### src/rtl/input_row_streamer_if.sv
// input_row_streamer_if: valid/ready row stream carrying 256-bit rows into the matmul array.
// Signals: out_valid/out_data/out_last driven by the streamer (master), out_ready driven by the consumer (slave).
interface input_row_streamer_if #(
    parameter int DATA_W = 256
);
    logic              out_valid;
    logic              out_ready;
    logic [DATA_W-1:0] out_data;
    logic              out_last;
    modport master (output out_valid, out_data, out_last, input out_ready);
    modport slave  (input out_valid, out_data, out_last, output out_ready);
endinterface

### src/rtl/input_row_streamer.sv
// input_row_streamer: reads a programmable number of rows from the packed input buffer and streams them out.
// Ports: clk, rst_n (async active-low); start/cfg_rows launch a pass; mem_en/mem_addr/mem_dout drive the
// 1-cycle-latency memory read port; stream (master modport) carries out_valid/out_ready/out_data/out_last;
// busy spans the pass, done pulses once after the last row handshake.
// Build option: define INPUT_ROW_WORD_REVERSE_EN to reverse the eight 32-bit words of each row.
module input_row_streamer #(
    parameter int DATA_W     = 256,
    parameter int ADDR_W     = 6,
    parameter int FIFO_DEPTH = 2
) (
    input  logic                        clk,
    input  logic                        rst_n,
    input  logic                        start,
    input  logic [ADDR_W:0]             cfg_rows,
    output logic                        mem_en,
    output logic [ADDR_W-1:0]           mem_addr,
    input  logic [DATA_W-1:0]           mem_dout,
    input_row_streamer_if.master        stream,
    output logic                        busy,
    output logic                        done
);
    localparam logic [ADDR_W:0] ONE      = (ADDR_W+1)'(1);
    localparam logic [ADDR_W:0] ROWS_MAX = ONE << ADDR_W;
    localparam logic [2:0]      DEPTH    = 3'(FIFO_DEPTH);

    typedef enum logic [1:0] {IDLE, FETCH, DRAIN} state_t;

    state_t            state;
    logic [ADDR_W:0]   rows, rows_n, issued, popped;
    logic [DATA_W-1:0] fifo_q [2];
    logic [DATA_W-1:0] push_data;
    logic              wptr, rptr, rd_pend, push, pop;
    logic [1:0]        count;
    logic [2:0]        used;

    // A read issued last cycle lands on mem_dout now and is pushed this cycle.
    assign push   = rd_pend;
    assign pop    = stream.out_valid && stream.out_ready;
    assign rows_n = (cfg_rows == '0 || cfg_rows > ROWS_MAX) ? ROWS_MAX : cfg_rows;

    // Entries held plus reads in flight must leave room for the new read; a pop this cycle frees one slot.
    assign used     = {1'b0, count} + {2'b0, rd_pend};
    assign mem_en   = (state == FETCH) && (issued < rows) && (used < DEPTH + {2'b0, pop});
    assign mem_addr = issued[ADDR_W-1:0];

    assign stream.out_valid = (count != 2'd0);
    assign stream.out_data  = fifo_q[rptr];
    assign stream.out_last  = stream.out_valid && (popped == rows - ONE);

`ifdef INPUT_ROW_WORD_REVERSE_EN
    always_comb begin
        push_data = '0;
        for (int i = 0; i < DATA_W/32; i++)
            push_data[32*i +: 32] = mem_dout[DATA_W-32-32*i +: 32];
    end
`else
    assign push_data = mem_dout;
`endif

    always_ff @(posedge clk or negedge rst_n) begin
        if (!rst_n) begin
            state     <= IDLE;
            rows      <= '0;
            issued    <= '0;
            popped    <= '0;
            rd_pend   <= 1'b0;
            count     <= 2'd0;
            wptr      <= 1'b0;
            rptr      <= 1'b0;
            fifo_q[0] <= '0;
            fifo_q[1] <= '0;
            busy      <= 1'b0;
            done      <= 1'b0;
        end else begin
            done    <= 1'b0;
            rd_pend <= mem_en;
            count   <= count + {1'b0, push} - {1'b0, pop};
            if (mem_en)
                issued <= issued + ONE;
            if (push) begin
                fifo_q[wptr] <= push_data;
                wptr         <= ~wptr;
            end
            if (pop) begin
                rptr   <= ~rptr;
                popped <= popped + ONE;
            end
            case (state)
                IDLE: if (start) begin
                    rows   <= rows_n;
                    issued <= '0;
                    popped <= '0;
                    busy   <= 1'b1;
                    state  <= FETCH;
                end
                FETCH: if (mem_en && issued + ONE == rows)
                    state <= DRAIN;
                DRAIN: if (pop && stream.out_last) begin
                    done  <= 1'b1;
                    busy  <= 1'b0;
                    state <= IDLE;
                end
                default: state <= IDLE;
            endcase
        end
    end

    push_never_full: assert property (@(posedge clk) disable iff (!rst_n) !(push && {1'b0, count} == DEPTH));
endmodule

### src/flat_wrapper.sv
// flat-port wrapper written by rule: the top's interface ports become plain ports
module input_row_streamer_flat 
#(
    parameter int DATA_W     = 256,
    parameter int ADDR_W     = 6,
    parameter int FIFO_DEPTH = 2
)
  (clk, rst_n, start, cfg_rows, mem_en, mem_addr, mem_dout, busy, done, stream_out_valid, stream_out_data, stream_out_last, stream_out_ready);
  input_row_streamer_if #(.DATA_W(DATA_W)) stream_i ();
  input  logic clk;
  input  logic rst_n;
  input  logic start;
  input  logic [ADDR_W:0] cfg_rows;
  output logic mem_en;
  output logic [ADDR_W-1:0] mem_addr;
  input  logic [DATA_W-1:0] mem_dout;
  output logic busy;
  output logic done;
  output wire logic [$bits(stream_i.out_valid)-1:0] stream_out_valid;
  output wire logic [$bits(stream_i.out_data)-1:0] stream_out_data;
  output wire logic [$bits(stream_i.out_last)-1:0] stream_out_last;
  input wire logic [$bits(stream_i.out_ready)-1:0] stream_out_ready;
  assign stream_out_valid = stream_i.out_valid;
  assign stream_out_data = stream_i.out_data;
  assign stream_out_last = stream_i.out_last;
  assign stream_i.out_ready = stream_out_ready;
  input_row_streamer #(.DATA_W(DATA_W), .ADDR_W(ADDR_W), .FIFO_DEPTH(FIFO_DEPTH)) u_core (.clk(clk), .rst_n(rst_n), .start(start), .cfg_rows(cfg_rows), .mem_en(mem_en), .mem_addr(mem_addr), .mem_dout(mem_dout), .stream(stream_i), .busy(busy), .done(done));
endmodule
### config.mk
export PLATFORM = asap7
export DESIGN_NAME = input_row_streamer_flat
export DESIGN_NICKNAME = d
export VERILOG_FILES = /design/src/rtl/input_row_streamer_if.sv /design/src/rtl/input_row_streamer.sv /design/src/flat_wrapper.sv
export SDC_FILE = /design/constraint.sdc
export NUM_CORES = 1
export LEC_CHECK = 0
export BUFFER_PORTS_ARGS = -buffer_cell BUFx2_ASAP7_75t_R
export CAP_MARGIN = 20
export CORE_UTILIZATION = 44
export CORNER = TC
export CTS_CLUSTER_DIAMETER = 5
export CTS_CLUSTER_SIZE = 40
export DETAILED_ROUTE_END_ITERATION = 8
export PLACE_DENSITY = 0.76
export REMOVE_ABC_BUFFERS = 1
export SLEW_MARGIN = 20
export SYNTH_ARGS = -nofsm -noshare
export SYNTH_HDL_FRONTEND = slang
export SYNTH_SLANG_ARGS = --single-unit
export TNS_END_PERCENT = 10
### constraint.sdc
# times in ps, capacitances in fF
create_clock -name clk -period 390 [get_ports clk]
set_input_delay 0 -clock clk [delete_from_list [all_inputs] [get_ports clk]]
set_output_delay 0 -clock clk [all_outputs]
set_load 2 [all_outputs]
==> results of run 1 <==
-- per-stage QoR --
step	util [%]	TNS [ps]	cell area [um^2]	hold slack [ps]
after floorplan	-	-685306	395	-21.2
after global placement	51.7	0	449	23.8
after CTS	63.0	0	548	-77.7
after detailed placement	51.7	0	449	25.0
final	69.3	-98.1	603	5.44
after global routing	69.3	-178	603	-0.410
-- power groups by stage --
stage,registers [uW],logic [uW],clock network [uW]
after floorplan,1000,588,0
after CTS,945,2220,2660
after global routing,946,2500,2740
after detailed placement,963,2110,0
after global placement,963,2110,0
final,945,2420,2680
-- critical path, stage by stage (launching register included) --
cell         delay [ps]
DFFASRHQNx1          58
BUFx10               36
BUFx10               42
NAND2x1              45
OA21x2               29
BUFx2                23
-- cells by family after synthesis --
group,count (synthesis)
buffers and inverters,465
xor gates and xnor gates,25
AOI/OAI and AO/OA,803
DFF,542
and+or+nand+nor,849
other,1
-- Yosys cell counts --
cell	n
OA22x2	1
AND4x2	3
DFFASRHQNx1	542
INVx2	1
OAI22x1	1
AND2x2	265
BUFx2	180
AND3x1	24
INVx1	281
OR3x1	9
OR4x2	1
AOI21x1	2
AO221x1	1
AND5x1	4
NAND2x1	267
BUFx3	1
AO21x1	525
BUFx6f	2
XNOR2x2	16
AOI211x1	2
AND4x1	4
AO222x2	1
XOR2x2	9
OA21x2	261
AO32x1	1
OAI21x1	4
OA211x2	3
OR2x2	6
TIEHIx1	1
NOR2x1	261
OR4x1	4
NOR3x1	1
AOI221x1	1
-- how the worst max path moves through the flow --
stage | start | end | cells past startpoint
2_1_floorplan | u_core.rptr | stream_out_data[0] | 1
3_3_place_gp | u_core.issued[1] | u_core.state[1] | 6
3_5_place_dp | u_core.push | u_core.fifo_q[500] | 6
4_1_cts | u_core.rptr | stream_out_data[39] | 5
5_1_grt | u_core.rptr | stream_out_data[130] | 5
6_report | u_core.rptr | stream_out_data[130] | 5
-- sequential cells by signal, indices dropped and copies added, names as in the netlist --
signal and flops:
u_core.rptr 1, u_core.count 2, u_core.done 1, u_core.wptr 1
u_core.rows 7, u_core.state 2, u_core.issued 7, u_core.popped 7
u_core.fifo_q 512, u_core.busy 1, u_core.push 1
-- metal layers --
layer  up-vias  GRT usage [%]  routed length (um)
M1       13200              -                   -
M2       19700           26.3                3490
M3        4035           24.0                6510
M4         668           4.55                1980
M5          12           2.95                 627
M6           6              0                   3
M7           -              0                  16
-- layout make-up --
type / count / area [um^2]
inverters: 282 / 12.3
multi-input cells: 1677 / 154
fillers: 2914 / 267
repair buffers: 2165 / 161
flip-flops and latches: 542 / 205
clock inverters: 44 / 8.51
tie cells: 542 / 23.7
clock buffers: 110 / 30.1
well taps: 273 / 7.96
-- repair_timing --
action / in CTS / in global routing
setup endpoints to repair: 1 / 71
hold buffers: 816 / 752
setup buffers: 1 / 0
pin swaps: 1 / 0
hold endpoints to repair: 1010 / 506
==> impl_metrics.toml, run 1 <==
[floorplan]
placeable_core_region_um2 = 869
die_x_um = 31.6
die_h_um = 31.6
dieArea_um2 = 997
rows = 109
boundaryPins = 534
floorplan.initialDensity_pct = 44.3

[clock_tree]
cts_made_buffers = 84
tritoncts = "done"
cts_buffer_depth = 3
cts.clk_slew.worst_paths_ps = 12
cts.htree.levels = 3
ctsRootBufferMaster = "BUFx8"
cts_num_sinks = 542
worstSkewPairLatency_ps = 106

[drt]
finalWirelength_um = 12600
ant_nets = 0
routed_wire_length_per_instance_um = 2.24
remaining_drc_errors = 0
num_vias = 37600
initialDrtViolationCount = 906
drt_pre_antenna_iters = 4
routed_via_density = 6.68

[finish]
antennaDiodeCount = 0
most-common-layout-cells = "BUFx2 (2103), DFFASRHQNx1 (542), TIEHIx1 (542), AO21x1 (525), INVx1 (281)"
final_std_cells_w_o_fill = 5635
post_route_cells_drive_above_1_share_pct = 53.9
fin_nets = 5561
final_common_cell = "BUFx2"
layout-area-overhead-vs-synth_pct = 56.6

[worst_setup_path]
worstReg2RegEnd = "u_core.fifo_q[309]"
r2r.worst_path.cells = 7
start_kind = "flop"
timing_worst_setup_path_type = "flop to primary output"
worst-endpoint-arrival_ps = 402
worst-r2r-setup-slack_ps = 26
timing.critical_path.fanout_max = 79
worst_r2r_startpoint = "u_core.push"
worstPathRequired_ps = 390
timing.critical_path.to_type = "primary output"

[timing]
final-hold-violation-count = 0
timing_worst_slew_pin_value_ps = 204
max_transition_margin_pct = 36.3
post-route-period-util_pct = 103
setup_viol = 17
setup_repair_after_global_routing_missed_its_margin = "yes"
min_period_ps = 402
final_critical_path_setup_slack_ps = -11.7
final_max_slew_viol_count = 0
max_clock_freq_mhz = 2490
fin_worst_skew_ps = 10.5

[synthesis]
synth_top_cell_by_area = "DFFASRHQNx1"
yosysWarnings = 1
synth_comb_area_leader = "compound AO/OA/AOI/OAI gates"
postSynthRegisterBits = 542
post_synthesis_compound_gate_area_fraction_pct = 19.5
yosysUniqueCellTypes = 33
synth-xor-area-share_pct = 1.04
postSynthCellCount = 2685
synth.top_cells.by_area = "DFFASRHQNx1 (53%), AO21x1 (12%), OA21x2 (6.9%)"
synth-simple-area-share_pct = 19.4
post_synth.cell_area_avg_um2 = 0.143
seq_area_frac_synth_pct = 53.4
netlist_area_um2 = 385
yosys.area_share.adder_pct = 0
synthDominantCellAreaShare_pct = 53.4

[pwr]
power.share.clock_pct = 44.3
leakage_uw = 0.520
total_power_uw = 6040
part_of_the_power_in_registers_pct = 15.6
power.net_switching_uw = 2220
irDropWorstVdd_uv = 5060
power.share.combinational_pct = 40.0
internal-power_uw = 3820
powerDensity_mw_per_mm2 = 10000
power.share.switching_pct = 36.7

[grt]
globalRoute.totalOverflow = 0
maximum_number_of_pins_on_one_net_before_global_route_repair = 89
first_pass_grt_wire_length_um = 15500
number_of_global_route_vias_before_repair = 30000
gr-usage-all-layers_pct = 11.8

[placed_design]
dp_cells = 3912
hpwl_um = 6170
gp_weighted_congestion = 0.565
portBuffers = 533
pre_cts_slack_ps = 85.3

[worst_hold_path]
worst_hold_path_type = "input pin to flop"
min_to = "u_core.fifo_q[67]"
hold-path-cell-count = 7
min_from = "mem_dout[67]"

[outcome]
violations_in_the_final_reports = "setup timing"
run_status = "finished, violations left"

[run]
max_cap_viol_count = 0
(Power assumes the default switching activity.)
==> run 2: changes to the inputs <==
--- a/config.mk
+++ b/config.mk
@@ -11,3 +11,2 @@
 export CORNER = TC
-export CTS_CLUSTER_DIAMETER = 5
 export CTS_CLUSTER_SIZE = 40
--- a/constraint.sdc
+++ b/constraint.sdc
@@ -4,2 +4,2 @@
 set_output_delay 0 -clock clk [all_outputs]
-set_load 2 [all_outputs]
+set_load 5 [all_outputs]
==> run 2 against run 1 <==
Compared with the run above:
- combinational power up 19%
- global-route usage down 0.77 points
- wire length down 5.7%
- largest cell class unchanged
- die area unchanged
- the flow finishes with violations (hold timing)
- clock skew up 3.6 ps
- clock power down 53%
- critical path type unchanged
- sequential cell count unchanged
- first-iteration DRC count down 9.8%
==> impl_metrics.toml, run 2 (synthesized netlist as in run 1, its figures left out) <==
[drt]
num_vias = 36500
routed_via_density = 6.59
initialDrtViolationCount = 817
ant_nets = 0
routed_wire_length_per_instance_um = 2.15
drt_pre_antenna_iters = 4
remaining_drc_errors = 0
finalWirelength_um = 11900

[clock_tree]
cts_num_sinks = 542
cts_buffer_depth = 3
worstSkewPairLatency_ps = 107
cts.clk_slew.worst_paths_ps = 24
ctsRootBufferMaster = "BUFx8"
cts_made_buffers = 30
tritoncts = "done"
cts.htree.levels = 1

[floorplan]
rows = 109
placeable_core_region_um2 = 869
die_x_um = 31.6
die_h_um = 31.6
floorplan.initialDensity_pct = 44.3
dieArea_um2 = 997
boundaryPins = 534

[pwr]
total_power_uw = 5080
irDropWorstVdd_uv = 4840
powerDensity_mw_per_mm2 = 8820
leakage_uw = 0.485

[finish]
final_common_cell = "BUFx2"
post_route_cells_drive_above_1_share_pct = 52.9
largest_register_ff_count = 512
layout-area-overhead-vs-synth_pct = 49.8
antennaDiodeCount = 0
largest_register = "u_core.fifo_q"
most-common-layout-cells = "BUFx2 (2100), DFFASRHQNx1 (542), TIEHIx1 (542), AO21x1 (525), INVx1 (281)"
nFillCells = 3183
layout.cell_area.non_filler_um2 = 577
fin_nets = 5505

[run]
max_cap_viol_count = 0

[placed_design]
placed_cell_area_um2 = 449
portBuffers = 533
gp_weighted_congestion = 0.568
hpwl_um = 6200
pre_cts_slack_ps = 86.4

[outcome]
run_status = "finished, violations left"
violations_in_the_final_reports = "hold timing"

[worst_setup_path]
start_kind = "flop"
worstPathRequired_ps = 390
standard_cell_with_the_maximum_stage_delay_on_the_critical_path = "DFFASRHQNx1"
worst-endpoint-arrival_ps = 387
timing.critical_path.to_type = "primary output"
timing_worst_setup_path_type = "flop to primary output"
number_of_buffer_and_inverter_stages_on_the_critical_path = 3
cell_chain_of_the_critical_path = "BUFx6f > BUFx6f > NAND2x1 > OA21x2 > BUFx2"
crit_family = "buffers and inverters"
timing.critical_path.fanout_max = 68
timing.critical_path.mode_cell = "BUFx6f"
slowest_delay_ps = 60

[timing]
timing_worst_slew_pin_value_ps = 161
min_period_ps = 387
final_max_slew_viol_count = 0
setup_repair_after_global_routing_missed_its_margin = "yes"
final_critical_path_setup_slack_ps = 3.46
fin_worst_skew_ps = 14.2
post-route-period-util_pct = 99.1
max_transition_margin_pct = 49.6
final-hold-violation-count = 2
setup_viol = 0
holdWs_ps = -0.229
max_clock_freq_mhz = 2590

[grt]
first_pass_grt_wire_length_um = 14600
number_of_global_route_vias_before_repair = 28600
gr-usage-all-layers_pct = 11.0
globalRoute.totalOverflow = 0
maximum_number_of_pins_on_one_net_before_global_route_repair = 91

[worst_hold_path]
worst_hold_path_type = "input pin to flop"
## run 2: power breakdown
group	internal [uW]	total (uW)	switching, uW
Clock	651	1250	603
Sequential	918	938	19.6
Combinational	1200	2890	1690
Total	2770	5080	2320
## run 2: final timing paths
path | slack (ps) | cells after the start | startpoint | endpoint
min | -0.2 | 7 | mem_dout[79] | u_core.fifo_q[335]
min reg2reg | 60 | 1 | u_core.busy | u_core.busy
min in group asynchronous | 16 | 6 | rst_n | u_core.fifo_q[312]
max | 3 | 5 | u_core.rptr | stream_out_data[223]
max in group asynchronous | 206 | 7 | rst_n | u_core.fifo_q[417]
max reg2reg | 51 | 7 | u_core.push | u_core.fifo_q[303]
## run 2: repair_timing
action / in CTS / in global routing
hold endpoints to repair: 1048 / 523
setup buffers: 1 / 0
pin swaps: 1 / 1
setup endpoints to repair: 1 / 60
gates cloned: 0 / 0
hold buffers: 795 / 770
## run 2: final cells by class
class / count / area [um^2] / share of cell area, %
tap: 273 / 7.96 / 1.38
timing repair buffer: 2163 / 161 / 27.8
tie: 542 / 23.7 / 4.11
inverter: 282 / 12.3 / 2.14
clock inverter: 10 / 1.17 / 0.202
clock buffer: 46 / 11.9 / 2.06
multi-input combinational: 1677 / 154 / 26.6
sequential: 542 / 205 / 35.6
## run 2: per-layer routing
metal	track usage, %	wire [um]	up-vias
M2	25.7	3450	19300
M5	2.22	458	14
M4	3.80	1790	516
M7	0	6	-
M6	0	11	2
M1	-	-	13100
M3	22.3	6200	3639
## run 2: tightest hold or removal path: cells and delay by family
| family | cells | cell delay, ps |
|---|---|---|
| AOI/OAI and AO/OA | 1 | 19 |
| buffers and inverters | 6 | 106 |
## run 2: stage by stage
| step | cells | utilization [%] | setup TNS [ps] |
|---|---|---|---|
| 2_1_floorplan | 3043 | - | -690674 |
| 3_3_place_gp | 3913 | 51.7 | 0 |
| 3_5_place_dp | 3913 | 51.7 | 0 |
| 4_1_cts | 4765 | 59.9 | 0 |
| 5_1_grt | 5535 | 66.3 | -75.7 |
| 6_report | 5535 | 66.3 | 0 |
==> run 3: changes to the inputs <==
Settings changed: CORE_MARGIN from default to 2, CORE_UTILIZATION 44 to 35, PLACE_DENSITY 0.76 to 0.65.
==> run 3 against run 2 <==
Compared with the run above:
- clock power hardly changed
- critical endpoint is now stream_out_data[86]
- sequential power hardly changed
- worst setup slack worse by 15 ps
- the run ends with setup timing unresolved
- largest power group unchanged
- register-to-register slack better by 4 ps
- wire length is 0.79% lower
- sequential cell count stayed put
- combinational power is 3% higher
- clock-buffer cell count is 1 lower
- critical path type unchanged
- fmax is 3.6% lower
- worst hold slack better by 6.8 ps
==> impl_metrics.toml, run 3 (synthesized netlist as in run 1, its figures left out) <==
[grt]
number_of_global_route_vias_before_repair = 28100
gr-usage-all-layers_pct = 8.54
maximum_number_of_pins_on_one_net_before_global_route_repair = 110
globalRoute.totalOverflow = 0
first_pass_grt_wire_length_um = 15500

[pwr]
leakage_uw = 0.491
powerDensity_mw_per_mm2 = 8880
irDropWorstVdd_uv = 4740

[drt]
drt_pre_antenna_iters = 4
num_vias = 35600
wl_m3_um = 5830
routed-wl-m4_um = 1650
wl_m2_um = 3880
routed_via_density = 6.36
initialDrtViolationCount = 843
finalWirelength_um = 11800
ant_nets = 0
remaining_drc_errors = 0
routed_wire_length_per_instance_um = 2.11

[worst_setup_path]
r2r.worst_path.cells = 7
worst-r2r-setup-slack_ps = 55
worstReg2RegEnd = "u_core.fifo_q[477]"
crit_end = "stream_out_data[86]"
worst-endpoint-arrival_ps = 401
timing_worst_setup_path_type = "flop to primary output"
worst_r2r_startpoint = "u_core.push"
start_kind = "flop"
timing.critical_path.fanout_max = 69
worst_setup_path_startpoint = "u_core.rptr"
worstPathRequired_ps = 390
timing.critical_path.to_type = "primary output"

[clock_tree]
cts_made_buffers = 31
cts.clk_slew.worst_paths_ps = 17
worstSkewPairLatency_ps = 108
cts_buffer_depth = 3
tritoncts = "done"
ctsRootBufferMaster = "BUFx8"
cts_num_sinks = 542
cts.htree.levels = 1

[placed_design]
portBuffers = 533
pre_cts_slack_ps = 85.6
gp_weighted_congestion = 0.557
hpwl_um = 7080

[finish]
final_common_cell = "BUFx2"
antennaDiodeCount = 0
largest_register = "u_core.fifo_q"
layout-area-overhead-vs-synth_pct = 51.6
fin_nets = 5537
most-common-layout-cells = "BUFx2 (2127), DFFASRHQNx1 (542), TIEHIx1 (542), AO21x1 (525), INVx1 (281)"
post_route_cells_drive_above_1_share_pct = 53.8
largest_register_ff_count = 512

[timing]
fin_worst_skew_ps = 13.5
final_max_slew_viol_count = 0
setup_repair_after_global_routing_missed_its_margin = "yes"
timing.setup.tns_ps = -132
setup_viol = 17
timing_worst_slew_pin_value_ps = 262
final-hold-violation-count = 0
max_transition_margin_pct = 18.1
final_critical_path_setup_slack_ps = -11.1
min_period_ps = 401
max_clock_freq_mhz = 2490
post-route-period-util_pct = 103

[floorplan]
floorplan.initialDensity_pct = 35.3
boundaryPins = 534
die_h_um = 37.2
dieArea_mm2 = 0.00138
placeable_core_region_mm2 = 0.00109
rows = 122
die_x_um = 37.2

[worst_hold_path]
worst_hold_path_type = "input pin to flop"

[run]
max_cap_viol_count = 0

[outcome]
run_status = "finished, violations left"
violations_in_the_final_reports = "setup timing"
-- run 3: what timing repair did --
action / in CTS / in global routing
setup endpoints to repair: 41 / 156
gates cloned: 0 / 4
hold endpoints to repair: 871 / 524
setup buffers: 1 / 0
pin swaps: 2 / 23
hold buffers: 802 / 792
-- run 3: how the worst min path moves through the flow --
stage,startpoint,cells past startpoint,endpoint,slack [ps]
after CTS,mem_dout[225],2,u_core.fifo_q[481],-86
after floorplan,rst_n,0,u_core.busy,-21
after global routing,mem_dout[251],7,u_core.fifo_q[507],-1
after detailed placement,rst_n,1,u_core.fifo_q[434],26
final,mem_dout[251],7,u_core.fifo_q[251],7
after global placement,rst_n,1,u_core.fifo_q[434],26
-- run 3: power by group --
group / internal, uW / leakage [uW] / total (uW) / switching, uW
combinational: 1260 / 0.395 / 2990 / 1730
clock: 652 / 0.0197 / 1250 / 602
sequential: 919 / 0.0765 / 939 / 19.6
total: 2830 / 0.491 / 5180 / 2350
-- run 3: routing by layer --
layer | vias up | part of all wire [%] | GRT usage (%)
M4 | 415 | 14 | 3.29
M5 | 8 | 3.8 | 1.83
M7 | - | 0.025 | 0
M3 | 2807 | 49 | 17.0
M6 | 2 | 0.025 | 0
M1 | 13100 | - | -
M2 | 19300 | 33 | 19.7
-- run 3: critical path: stages (launching register included) --
cell	delay, ps
DFFASRHQNx1	67
BUFx3	35
BUFx12f	31
NAND2x2	35
OA21x2	27
BUFx2	28
-- run 3: stage by stage --
step                hold WS [ps]  power (uW)  std cells  area (um^2)  utilization [%]
floorplan                  -21.2        1670       3043          395                -
global placement            25.8        3620       3944          450             41.3
detailed placement          25.7        3620       3944          450             41.3
CTS                        -86.5        4970       4804          523             47.9
global route               -1.14        5350       5600          584             53.5
finish                      6.58        5180       5600          584             53.5
-- run 3: final cells by class --
cell class | instances | area (um^2)
repair buffers | 2194 | 164
clock buffers | 45 | 11.8
fillers | 4751 | 507
tie cells | 542 | 23.7
flip-flops and latches | 542 | 205
inverters | 282 | 12.3
well taps | 306 | 8.92
clock inverters | 12 | 1.56
multi-input cells | 1677 | 155
